==> src/rtl/hsem_lock_arb_pkg.sv <==
// Shared types for the HSEM lock arbiter: request opcodes, response codes and pend states.
package hsem_lock_arb_pkg;

    localparam int NUM_CORES  = 2;
    localparam int PEND_CNT_W = 8;

    typedef enum logic {
        OP_LOCK    = 1'b0,
        OP_RELEASE = 1'b1
    } req_op_e;

    typedef enum logic [1:0] {
        ST_GRANTED = 2'b00,
        ST_BUSY    = 2'b01,
        ST_ERROR   = 2'b10
    } rsp_status_e;

    typedef enum logic {
        PEND_IDLE = 1'b0,
        PEND_WAIT = 1'b1
    } pend_state_e;

endpackage

==> src/rtl/hsem_lock_arb_pend_fsm.sv <==
// Per-core pend tracker: latches the parked LOCK request and counts cycles spent waiting.
module hsem_lock_arb_pend_fsm
    import hsem_lock_arb_pkg::*;
#(
    parameter int SEM_W        = 3,
    parameter int PROCID_W     = 8,
    parameter int PEND_TIMEOUT = 255
) (
    input  logic                hclk,
    input  logic                hresetn,
    input  logic                enter,
    input  logic [SEM_W-1:0]    enter_sem,
    input  logic [PROCID_W-1:0] enter_procid,
    input  logic                grant,
    output logic                pend_active,
    output logic [SEM_W-1:0]    pend_sem,
    output logic [PROCID_W-1:0] pend_procid,
    output logic                timeout
);

    pend_state_e           state_q, state_d;
    logic [SEM_W-1:0]      sem_q, sem_d;
    logic [PROCID_W-1:0]   procid_q, procid_d;
    logic [PEND_CNT_W-1:0] cnt_q, cnt_d;

    assign pend_active = (state_q == PEND_WAIT);
    assign pend_sem    = sem_q;
    assign pend_procid = procid_q;
    // Counter holds the number of pend cycles already finished; the current one is the last allowed.
    assign timeout     = pend_active && (cnt_q == PEND_CNT_W'(PEND_TIMEOUT - 1));

    always_comb begin
        state_d  = state_q;
        sem_d    = sem_q;
        procid_d = procid_q;
        cnt_d    = cnt_q;
        case (state_q)
            PEND_IDLE: begin
                if (enter) begin
                    state_d  = PEND_WAIT;
                    sem_d    = enter_sem;
                    procid_d = enter_procid;
                    cnt_d    = '0;
                end
            end
            PEND_WAIT: begin
                if (grant || timeout) begin
                    state_d = PEND_IDLE;
                end else begin
                    cnt_d = cnt_q + 1'b1;
                end
            end
            default: state_d = PEND_IDLE;
        endcase
    end

    always_ff @(posedge hclk) begin
        if (!hresetn) begin
            state_q  <= PEND_IDLE;
            sem_q    <= '0;
            procid_q <= '0;
            cnt_q    <= '0;
        end else begin
            state_q  <= state_d;
            sem_q    <= sem_d;
            procid_q <= procid_d;
            cnt_q    <= cnt_d;
        end
    end

endmodule

==> src/rtl/hsem_lock_arb.sv <==
// Two-core lock arbiter for the HSEM semaphore array: lock/owner state, round-robin contention, responses.
module hsem_lock_arb
    import hsem_lock_arb_pkg::*;
#(
    parameter int SEM_NUM      = 8,
    parameter int PROCID_W     = 8,
    parameter int PEND_TIMEOUT = 255,
    parameter int SEM_W        = $clog2(SEM_NUM)
) (
    input  logic                hclk,
    input  logic                hresetn,
    input  logic                req0_valid,
    output logic                req0_ready,
    input  logic                req0_op,
    input  logic                req0_wait,
    input  logic [SEM_W-1:0]    req0_sem,
    input  logic [PROCID_W-1:0] req0_procid,
    output logic                rsp0_valid,
    output logic [1:0]          rsp0_status,
    input  logic                req1_valid,
    output logic                req1_ready,
    input  logic                req1_op,
    input  logic                req1_wait,
    input  logic [SEM_W-1:0]    req1_sem,
    input  logic [PROCID_W-1:0] req1_procid,
    output logic                rsp1_valid,
    output logic [1:0]          rsp1_status,
    output logic [SEM_NUM-1:0]  sem_lock,
    output logic [SEM_NUM-1:0]  sem_owner_core,
    output logic [SEM_NUM-1:0]  sem_free_pulse,
    output logic                semerr_0,
    output logic                semerr_1
);

    logic [NUM_CORES-1:0] req_valid, req_op, req_wait, req_ready, accept, in_range;
    logic [SEM_W-1:0]     req_sem     [NUM_CORES];
    logic [PROCID_W-1:0]  req_procid  [NUM_CORES];
    logic [NUM_CORES-1:0] pend_active, pend_timeout, pend_enter, pend_grant;
    logic [SEM_W-1:0]     pend_sem    [NUM_CORES];
    logic [PROCID_W-1:0]  pend_procid [NUM_CORES];
    logic [NUM_CORES-1:0] cand_lock, cand_free, own_match, win;
    logic [SEM_W-1:0]     cand_sem    [NUM_CORES];
    logic [PROCID_W-1:0]  cand_pid    [NUM_CORES];

    logic [SEM_NUM-1:0]   lock_q, lock_d, owner_core_q, owner_core_d, free_q, free_d;
    logic [PROCID_W-1:0]  owner_pid_q [SEM_NUM];
    logic [PROCID_W-1:0]  owner_pid_d [SEM_NUM];
    logic [NUM_CORES-1:0] rsp_valid_q, rsp_valid_d, semerr_q, semerr_d;
    rsp_status_e          rsp_status_q [NUM_CORES];
    rsp_status_e          rsp_status_d [NUM_CORES];
    logic                 rr_ptr_q, rr_ptr_d;
    logic                 same_target, tie, winner;

    assign req_valid     = {req1_valid, req0_valid};
    assign req_op        = {req1_op, req0_op};
    assign req_wait      = {req1_wait, req0_wait};
    assign req_sem[0]    = req0_sem;
    assign req_sem[1]    = req1_sem;
    assign req_procid[0] = req0_procid;
    assign req_procid[1] = req1_procid;

    for (genvar gi = 0; gi < NUM_CORES; gi++) begin : g_core
        hsem_lock_arb_pend_fsm #(
            .SEM_W        (SEM_W),
            .PROCID_W     (PROCID_W),
            .PEND_TIMEOUT (PEND_TIMEOUT)
        ) u_pend (
            .hclk         (hclk),
            .hresetn      (hresetn),
            .enter        (pend_enter[gi]),
            .enter_sem    (req_sem[gi]),
            .enter_procid (req_procid[gi]),
            .grant        (pend_grant[gi]),
            .pend_active  (pend_active[gi]),
            .pend_sem     (pend_sem[gi]),
            .pend_procid  (pend_procid[gi]),
            .timeout      (pend_timeout[gi])
        );

        assign req_ready[gi]  = ~pend_active[gi];
        assign accept[gi]     = req_valid[gi] & req_ready[gi];
        assign in_range[gi]   = int'(req_sem[gi]) < SEM_NUM;
        assign own_match[gi]  = lock_q[req_sem[gi]] & (owner_core_q[req_sem[gi]] == 1'(gi))
                              & (owner_pid_q[req_sem[gi]] == req_procid[gi]);
        // A parked request keeps competing every cycle in place of a new one.
        assign cand_sem[gi]   = pend_active[gi] ? pend_sem[gi] : req_sem[gi];
        assign cand_pid[gi]   = pend_active[gi] ? pend_procid[gi] : req_procid[gi];
        assign cand_lock[gi]  = pend_active[gi] | (accept[gi] & (req_op[gi] == OP_LOCK) & in_range[gi]);
        assign cand_free[gi]  = ~lock_q[cand_sem[gi]];
        assign win[gi]        = cand_lock[gi] & cand_free[gi] & (~same_target | (winner == 1'(gi)));
    end

    assign same_target = cand_lock[0] & cand_lock[1] & (cand_sem[0] == cand_sem[1]) & cand_free[0];
    assign tie         = same_target & (pend_active[0] == pend_active[1]);
    assign winner      = tie ? rr_ptr_q : pend_active[1];
    assign rr_ptr_d    = rr_ptr_q ^ tie;

    always_comb begin
        lock_d       = lock_q;
        owner_core_d = owner_core_q;
        owner_pid_d  = owner_pid_q;
        free_d       = '0;
        rsp_valid_d  = '0;
        semerr_d     = '0;
        pend_enter   = '0;
        pend_grant   = '0;
        for (int n = 0; n < NUM_CORES; n++) begin
            rsp_status_d[n] = ST_GRANTED;
        end
        for (int n = 0; n < NUM_CORES; n++) begin
            if (win[n]) begin
                lock_d[cand_sem[n]]       = 1'b1;
                owner_core_d[cand_sem[n]] = 1'(n);
                owner_pid_d[cand_sem[n]]  = cand_pid[n];
                rsp_valid_d[n]            = 1'b1;
                pend_grant[n]             = pend_active[n];
            end else if (pend_active[n]) begin
                if (pend_timeout[n]) begin
                    rsp_valid_d[n]  = 1'b1;
                    rsp_status_d[n] = ST_BUSY;
                end
            end else if (accept[n]) begin
                rsp_valid_d[n] = 1'b1;
                if (!in_range[n]) begin
                    rsp_status_d[n] = ST_ERROR;
                    semerr_d[n]     = (req_op[n] == OP_RELEASE);
                end else if (req_op[n] == OP_LOCK) begin
                    if (own_match[n]) begin
                        rsp_status_d[n] = ST_GRANTED;
                    end else if (req_wait[n]) begin
                        rsp_valid_d[n] = 1'b0;
                        pend_enter[n]  = 1'b1;
                    end else begin
                        rsp_status_d[n] = ST_BUSY;
                    end
                end else if (own_match[n]) begin
                    lock_d[req_sem[n]] = 1'b0;
                    free_d[req_sem[n]] = 1'b1;
                end else begin
                    rsp_status_d[n] = ST_ERROR;
                    semerr_d[n]     = 1'b1;
                end
            end
        end
    end

    always_ff @(posedge hclk) begin
        if (!hresetn) begin
            lock_q       <= '0;
            owner_core_q <= '0;
            free_q       <= '0;
            rsp_valid_q  <= '0;
            semerr_q     <= '0;
            rr_ptr_q     <= 1'b0;
            for (int i = 0; i < SEM_NUM; i++) owner_pid_q[i] <= '0;
            for (int n = 0; n < NUM_CORES; n++) rsp_status_q[n] <= ST_GRANTED;
        end else begin
            lock_q       <= lock_d;
            owner_core_q <= owner_core_d;
            owner_pid_q  <= owner_pid_d;
            free_q       <= free_d;
            rsp_valid_q  <= rsp_valid_d;
            semerr_q     <= semerr_d;
            rr_ptr_q     <= rr_ptr_d;
            rsp_status_q <= rsp_status_d;
        end
    end

    assign req0_ready     = req_ready[0];
    assign req1_ready     = req_ready[1];
    assign rsp0_valid     = rsp_valid_q[0];
    assign rsp1_valid     = rsp_valid_q[1];
    assign rsp0_status    = rsp_status_q[0];
    assign rsp1_status    = rsp_status_q[1];
    assign semerr_0       = semerr_q[0];
    assign semerr_1       = semerr_q[1];
    assign sem_lock       = lock_q;
    assign sem_owner_core = owner_core_q;
    assign sem_free_pulse = free_q;

endmodule

==> config.mk <==
export PLATFORM = asap7
export DESIGN_NAME = hsem_lock_arb
export DESIGN_NICKNAME = d
export VERILOG_FILES = /design/src/rtl/hsem_lock_arb_pkg.sv /design/src/rtl/hsem_lock_arb_pend_fsm.sv /design/src/rtl/hsem_lock_arb.sv
export SDC_FILE = /design/constraint.sdc
export NUM_CORES = 1
export LEC_CHECK = 0
export BUFFER_PORTS_ARGS = -buffer_cell BUFx2_ASAP7_75t_R
export CAP_MARGIN = 20
export CORE_MARGIN = 0.75
export CORE_UTILIZATION = 43
export CORNER = TC
export DETAILED_ROUTE_END_ITERATION = 16
export HOLD_SLACK_MARGIN = 8.0
export PLACE_DENSITY = 0.69
export RECOVER_POWER = 50
export SYNTH_ARGS = -nofsm -noshare
export SYNTH_HDL_FRONTEND = slang
export SYNTH_SLANG_ARGS = --single-unit
==> constraint.sdc <==
# times in ps, capacitances in fF
create_clock -name hclk -period 475 [get_ports hclk]
set_input_delay 95 -clock hclk [delete_from_list [all_inputs] [get_ports hclk]]
set_output_delay 95 -clock hclk [all_outputs]
set_load 5 [all_outputs]
==> results of run 1 <==
-- metal layers --
layer	routed length, µm	share of wire, %	vias up
M1	-	-	4520
M4	449	11	67
M7	0	0	-
M2	1430	36	6744
M5	81	2.0	0
M6	0	0	0
M3	2060	51	916
-- cell usage in the layout (no fill, tap or decap), types with 10 or more instances in the layout --
cell	count
DFFHQNx1	135
OA21x2	130
INVx1	113
NAND2x1	112
OA211x2	79
BUFx2	77
AO21x1	68
BUFx3	67
AND3x1	60
AND2x2	60
AOI211x1	47
OR3x1	43
AO32x1	41
AOI21x1	28
OR4x1	25
NOR3x1	24
NOR2x1	20
BUFx6f	19
BUFx10	18
AND4x1	14
OR5x1	11
XNOR2x2	10
AND5x1	10
-- cell usage after synthesis, drive strengths merged, types with 20 or more instances --
library cell and instances:
AND3 60, OR4 26, AOI211 47, OA21 130, NOR2 20, DFFHQN 135, AOI21 28, AO21 69
AO32 41, OA211 79, AND2 61, NAND2 113, INV 118, BUF 83, NOR3 24, OR3 43
-- layout make-up --
type	instances	share of cell area, %
Inverter	118	3.27
Tap cell	134	2.44
Clock inverter	7	0.382
Sequential cell	135	24.5
Timing Repair Buffer	161	8.79
Multi-Input combinational cell	844	57.5
Clock buffer	25	3.14
-- cell families after synthesis --
logic type      Yosys count  synth area share, %
buf+inv                 201                 8.19
simple gates            393                 26.5
compound gates          438                 36.4
fa+ha+maj                 1               0.0915
flops                   135                 27.4
xor+xnor                 12                 1.34
-- report_power, final --
group	internal (W)	switching, W	leakage (nW)
logic	0.000123	0.000171	109
registers	0.000369	0.0000183	29.8
clock network	0.000225	0.000148	8.20
-- flip-flops by register name, indices dropped and copies added, names as in the netlist --
register,flops
sem_free_pulse,8
rsp0_status,1
semerr_q,2
g_core.u_pend.pend_active,2
rsp1_status,1
sem_lock,8
rr_ptr_q,1
g_core.u_pend.pend_procid,16
rsp_valid_q,2
g_core.u_pend.cnt_q,16
g_core.u_pend.pend_sem,6
owner_pid_q,64
sem_owner_core,8
-- final timing paths --
kind	from	end	slack, ps
worst min register to register	sem_owner_core[2]	sem_owner_core[2]	59
worst max register to register	g_core[1].u_pend.pend_active	owner_pid_q[42]	16
worst max-delay path	g_core[1].u_pend.pend_active	owner_pid_q[42]	16
worst min-delay path	req0_procid[2]	g_core[0].u_pend.pend_procid[2]	45
-- stage by stage --
| stage | std cells | setup TNS (ps) |
|---|---|---|
| floorplan | 1180 | 0 |
| global placement | 1392 | -1086 |
| detailed placement | 1392 | -1375 |
| CTS | 1424 | 0 |
| global route | 1424 | 0 |
| finish | 1424 | 0 |
-- repair_timing --
action / in CTS / in global routing
setup endpoints to repair: 0 / 2
gates resized for setup: 0 / 1
endpoints found under the hold margin: 0 / 0
==> load_flow_metrics.sql, run 1 <==
INSERT INTO impl_metrics (metric_group, metric, value, unit) VALUES
('status', 'status', 'complete, but fails checks', ''),
('status', 'failed_checks', 'max-slew violations', ''),
('route', 'first_pass_iters', '6', ''),
('synthesis', 'post-synth-top-area-cell', 'DFFHQNx1', ''),
('route', 'totalWireLength', '4.01', 'mm'),
('power', 'vdd_drop_max', '0.00257', 'V'),
('finish', 'multi_input_comb_area', '92.2', 'µm²'),
('cts', 'cts-buffers-inserted', '17', ''),
('cts', 'clock_tree.buffer_depth', '2', ''),
('sta', 'timing.hold.ws', '44.5', 'ps'),
('cts', 'hold_buffer_count_at_cts', '0', ''),
('route', 'drt-initial-drc-count', '389', ''),
('sta', 'final.setup_skew', '7.82', 'ps'),
('finish', 'antenna_cells_inserted', '0', ''),
('sta', 'slew_violations', '10', ''),
('grt', 'top_usage_layer', 'M2', ''),
('sta', 'rsz0062_at_grt', 'false', ''),
('sta', 'final_critical_path_setup_slack', '16.4', 'ps'),
('grt', 'grt-ovfl-total', '0', ''),
('floorplan', 'placeableCoreArea', '330', 'µm²'),
('grt', 'grt_first_pass_wirelength', '5.88', 'mm'),
('sta', 'min_period', '459', 'ps'),
('finish', 'syn_to_final_growth', '11.8', '%'),
('synthesis', 'ys.warnings.count', '1', ''),
('grt', 'grt_use_m3', '26.2', '%'),
('cts', 'num_clock_sinks', '135', ''),
('grt', 'use_m2', '28.0', '%'),
('sta', 'final-setup-viol-count', '0', ''),
('route', 'routed-via-count', '12200', ''),
('finish', 'nNetsFinal', '1307', ''),
('finish', 'design_area', '160', 'µm²'),
('synthesis', 'yosys.area.top_type_share', '27.4', '%'),
('hold_path', 'holdCritPathClass', 'input pin to flop', ''),
('grt', 'grt_max_degree', '100', ''),
('place', 'detailed_place_hpwl', '3.05', 'mm'),
('sta', 'fmax', '2180', 'MHz'),
('finish', 'layout.filler_cells', '1708', ''),
('floorplan', 'fp.dieW', '19.8', 'µm'),
('setup_path', 'worst-endpoint-required', '546', 'ps'),
('route', 'viasPerCell', '8.60', ''),
('setup_path', 'worstSetupEndpointType', 'flop', ''),
('setup_path', 'r2r.worst_path.cells', '11', ''),
('hold_path', 'whs_path_depth', '2', ''),
('setup_path', 'critical-path-top-cell-by-count', 'BUFx2', ''),
('route', 'drcViolationCount', '0', ''),
('synthesis', 'postSynth.topFlopCell', 'DFFHQNx1', ''),
('route', 'antenna_left', '0', ''),
('sta', 'timing.final.crit_share', '96.6', '%'),
('finish', 'final-seq-area', '39.4', 'µm²'),
('place', 'buffer_ports.inserted', '63', ''),
('power', 'pwr_density_cell', '6570', 'nW/µm²'),
('floorplan', 'design.die.area', '391', 'µm²'),
('setup_path', 'cp-start-kind', 'flop', ''),
('place', 'placed_area', '155', 'µm²'),
('finish', 'postLayoutCoreUtil', '48.6', '%'),
('synthesis', 'yosysSeqAreaShare', '27.4', '%'),
('synthesis', 'synthTopCellsByArea', 'DFFHQNx1, OA21x2, NAND2x1', ''),
('floorplan', 'floorplan.initialDensity', '43.5', '%'),
('synthesis', 'post_synth_inst_count', '1180', ''),
('synthesis', 'synth_async_sr_flop_share', '0', '%'),
('synthesis', 'netlist_area', '143', 'µm²'),
('cts', 'clkLatencyLatePin', '88', 'ps'),
('setup_path', 'cp_class', 'flop to flop', ''),
('grt', 'grt_usage', '12.2', '%'),
('setup_path', 'critical_path_arrival', '529', 'ps'),
('synthesis', 'post_synth.cell_area_avg', '0.122', 'µm²'),
('power', 'report.power.total', '0.00105', 'W'),
('setup_path', 'critical_path_depth', '11', ''),
('sta', 'worst-slew-pin-transition', '323', 'ps'),
('setup_path', 'critical_path.top_delay_family', 'compound AO/OA/AOI/OAI gates', ''),
('setup_path', 'cp_slowest_cell', 'BUFx2', '');
Power figures use the tool's default switching activity.
==> inputs of run 2 (changes only) <==
Settings changed: CTS_BUF_LIST from default to BUFx16f_ASAP7_75t_R, CTS_CLUSTER_DIAMETER from default to 8, SYNTH_HIERARCHICAL from default to 1, SYNTH_MINIMUM_KEEP_SIZE from default to 0.
==> run 2 against run 1 <==
The run now ends clean. Core utilization is 1.9 points higher. Register-to-register slack got worse by 8 ps. Routed wire length increased by 0.70%. Setup slack worse by 7.9 ps. Critical path depth rose by 2. Total power grew 2.1%. Clock power rose by 30%. Cell count is 2.0% higher.
==> load_flow_metrics.sql, run 2 <==
INSERT INTO impl_metrics (metric_group, metric, value, unit) VALUES
('route', 'drcViolationCount', '0', ''),
('sta', 'worst-slew-pin-transition', '180', 'ps'),
('cts', 'cts-root-buf', 'BUFx16f', ''),
('setup_path', 'r2r.worst_path.cells', '13', ''),
('synthesis', 'post_synth_inst_count', '1165', ''),
('hold_path', 'holdCritPathClass', 'input pin to flop', ''),
('setup_path', 'regToRegSetupSlack', '8', 'ps'),
('cts', 'num_clock_sinks', '135', ''),
('place', 'buffer_ports.inserted', '63', ''),
('route', 'viasPerCell', '8.49', ''),
('floorplan', 'placeableCoreArea', '328', 'µm²'),
('synthesis', 'postSynthRegisterBits', '135', ''),
('sta', 'fmax', '2140', 'MHz'),
('route', 'routed-via-count', '12300', ''),
('synthesis', 'yosysSeqAreaShare', '27.7', '%'),
('route', 'antenna_left', '0', ''),
('grt', 'grt-ovfl-total', '0', ''),
('route', 'wl_m4', '509', 'µm'),
('sta', 'min_period', '467', 'ps'),
('finish', 'top_register', 'owner_pid_q', ''),
('place', 'finalWeightedCongestion', '0.605', ''),
('synthesis', 'ys.warnings.count', '34', ''),
('grt', 'top_usage_layer', 'M2', ''),
('floorplan', 'row_count', '67', ''),
('setup_path', 'worst-endpoint-required', '539', 'ps'),
('sta', 'slew_violations', '0', ''),
('synthesis', 'mappedNetlistNets', '1195', ''),
('cts', 'clock_tree.buffer_depth', '2', ''),
('grt', 'groute.layer.m4.usage', '3.72', '%'),
('route', 'wl_m3', '2.02', 'mm'),
('power', 'comb_power_share', '20.7', '%'),
('setup_path', 'timing.rr.end', 'g_core[0].u_pend/pend_procid[1]', ''),
('power', 'seq_power_share', '34.3', '%'),
('sta', 'final.setup_skew', '24.6', 'ps'),
('route', 'first_pass_iters', '4', ''),
('grt', 'use_m2', '28.1', '%'),
('sta', 'timing.final.crit_share', '98.2', '%'),
('power', 'pwr_density_cell', '6500', 'nW/µm²'),
('route', 'route.layer.m2.wl', '1.43', 'mm'),
('finish', 'nNetsFinal', '1335', ''),
('setup_path', 'critPathMaxFanout', '12', ''),
('power', 'leakage_dissipation', '161', 'nW'),
('floorplan', 'fp.dieW', '19.7', 'µm'),
('flow_run', 'cap_violations', '0', ''),
('floorplan', 'pin_count', '64', ''),
('place', 'detailed_place_hpwl', '3.05', 'mm'),
('grt', 'grt_pass1_vias', '10700', ''),
('sta', 'final_hold_viol_count', '0', ''),
('floorplan', 'design.die.area', '387', 'µm²'),
('floorplan', 'die_height', '19.7', 'µm'),
('setup_path', 'worst_r2r_startpoint', 'g_core[0].u_pend/pend_active', ''),
('synthesis', 'synth_async_sr_flop_share', '0', '%'),
('synthesis', 'postSynth.topFlopCell', 'DFFHQNx1', ''),
('power', 'report.power.total', '0.00108', 'W'),
('grt', 'grt_first_pass_wirelength', '5.97', 'mm'),
('sta', 'rsz0062_at_grt', 'true', ''),
('cts', 'cts-buffers-inserted', '17', ''),
('finish', 'largest_register_ffs', '64', ''),
('setup_path', 'cp_class', 'flop to flop', ''),
('finish', 'antenna_cells_inserted', '0', ''),
('power', 'internal_power', '0.000758', 'W'),
('power', 'vdd_drop_max', '0.00285', 'V'),
('grt', 'grt_usage', '12.4', '%'),
('power', 'netSwitchingFraction', '29.7', '%'),
('grt', 'grt_use_m3', '25.9', '%'),
('synthesis', 'yosys.area.top_type_share', '27.7', '%'),
('setup_path', 'critical_path_arrival', '531', 'ps'),
('cts', 'clkLatencyLatePin', '78', 'ps'),
('finish', 'syn_to_final_growth', '16.6', '%'),
('cts', 'clkSlewWorstSetupHoldPaths', '13', 'ps'),
('finish', 'layout.cells.most_common_list', 'DFFHQNx1, INVx1, BUFx3', ''),
('setup_path', 'cp-start-kind', 'flop', ''),
('finish', 'postLayoutCoreUtil', '50.5', '%'),
('finish', 'drive_gt1_share', '41.8', '%'),
('setup_path', 'worstSetupEndpointType', 'flop', ''),
('sta', 'timing.max_slew.rel_slack', '43.8', '%'),
('synthesis', 'synthTopCellsByArea', 'DFFHQNx1, AOI211x1, OA211x2', ''),
('hold_path', 'whs_path_depth', '2', ''),
('power', 'net-switching-power', '0.000320', 'W'),
('route', 'post_drt_wl_per_cell', '2.78', 'µm'),
('synthesis', 'most_numerous_cell_types_in_the_synthesized_netlist', 'DFFHQNx1, INVx1, OA21x2', ''),
('cts', 'cts_tree', 'done', ''),
('cts', 'cts_htree_levels', '4', ''),
('hold_path', 'whs_endpoint', 'g_core[0].u_pend/pend_procid[2]', ''),
('synthesis', 'synthDistinctLibCells', '47', ''),
('route', 'drt-initial-drc-count', '352', ''),
('floorplan', 'floorplan.initialDensity', '43.3', '%'),
('hold_path', 'worst_hold_startpoint', 'req0_procid[2]', ''),
('power', 'power.clock.fraction', '45.0', '%'),
('finish', 'layout_commonest_cell', 'DFFHQNx1', ''),
('status', 'status', 'finished, final reports clean', ''),
('synthesis', 'post-synth-top-area-cell', 'DFFHQNx1', ''),
('grt', 'grt_max_degree', '59', ''),
('synthesis', 'yosysMostFrequentCell', 'DFFHQNx1', ''),
('route', 'totalWireLength', '4.04', 'mm'),
('sta', 'final-setup-viol-count', '0', ''),
('synthesis', 'netlist_area', '142', 'µm²'),
('synthesis', 'post_synth.cell_area_avg', '0.122', 'µm²');
-- run 2: changes by cell type in the layout (fill, tap and decap cells not counted), sizes merged, moves of 12 or more --
cell   change
AO221     +16
NAND2     -41
AO32      +14
NOR3      -24
INV       +19
OR2       +21
BUF       +40
OA21      -45
AND3      +12
AND4      +20
AOI21     -20
NOR2      +13
OR3       -12
AND2      +12
-- run 2: stage by stage --
step / std cells / hold slack [ps] / instance area [µm²] / TNS, ps / setup slack [ps]
finish: 1452 / 59.6 / 166 / 0 / 8.42
global route: 1452 / 60.4 / 166 / -0.0526 / -0.0453
CTS: 1447 / 68.9 / 165 / 0 / 10.7
detailed placement: 1415 / 73.4 / 157 / -1351 / -35.6
global placement: 1415 / 72.3 / 157 / -1099 / -31.7
floorplan: 1165 / 68.0 / 144 / -84.6 / -16.0
-- run 2: worst max path at each step --
stage                                      end                    startpoint  cells past startpoint
2_1_floorplan        g_core[1].u_pend/cnt_q[4]  g_core[1].u_pend/pend_active                     15
3_3_place_gp         g_core[0].u_pend/cnt_q[5]                   req0_sem[1]                     14
3_5_place_dp   g_core[0].u_pend/pend_procid[7]                   req0_sem[1]                     14
4_1_cts        g_core[0].u_pend/pend_procid[1]  g_core[0].u_pend/pend_active                     13
5_1_grt        g_core[0].u_pend/pend_procid[1]  g_core[0].u_pend/pend_active                     13
6_report       g_core[0].u_pend/pend_procid[1]  g_core[0].u_pend/pend_active                     13
-- run 2: cell type report --
type                            instances  area, µm²
Fill cell                            1640        163
Clock inverter                         12       1.82
Multi-Input combinational cell        810       89.7
Timing Repair Buffer                  206       18.3
Clock buffer                           20       6.42
Sequential cell                       135       39.4
Tap cell                              134       3.91
Timing Repair inverter                  1     0.0437
Inverter                              134       6.12
-- run 2: per-layer routing --
metal,part of all wire [%],vias to the layer above
M1,-,4558
M2,35,6685
M3,50,981
M4,13,102
M5,2.0,4
M6,0.099,0
M7,0,-
-- run 2: kinds of logic after synthesis --
kind of cell / after synthesis / share of synthesized area (%)
and+or+nand+nor: 385 / 25.7
adders and majority gates: 1 / 0.0923
buffers and inverters: 220 / 9.60
xor gates and xnor gates: 17 / 1.96
DFF: 135 / 27.7
AOI/OAI and AO/OA: 407 / 35.0
-- run 2: power by group through the flow --
stage	registers, W	logic (W)	clock network (W)
after global placement	0.000378	0.000217	0
after global routing	0.000369	0.000230	0.000498
after detailed placement	0.000378	0.000218	0
after floorplan	0.000376	0.000168	0
after CTS	0.000369	0.000219	0.000485
final	0.000369	0.000223	0.000485
-- run 2: critical path: stages, from the launching register on --
cell and delay [ps]:
DFFHQNx1 64, INVx3 19, NAND2x1 25, OA21x2 33, BUFx3 22, XNOR2x2 34, OR5x1 56, NAND2x1 24
OA21x2 28, AND4x1 37, NAND2x1 14, BUFx3 29, OR2x2 27, OA211x2 34
-- run 2: what timing repair did --
| item | 4_1_cts | 5_1_grt |
|---|---|---|
| hold buffers | 0 | 0 |
| resized for setup | 0 | 3 |
| setup buffers | 0 | 4 |
| setup endpoints to repair | 0 | 36 |
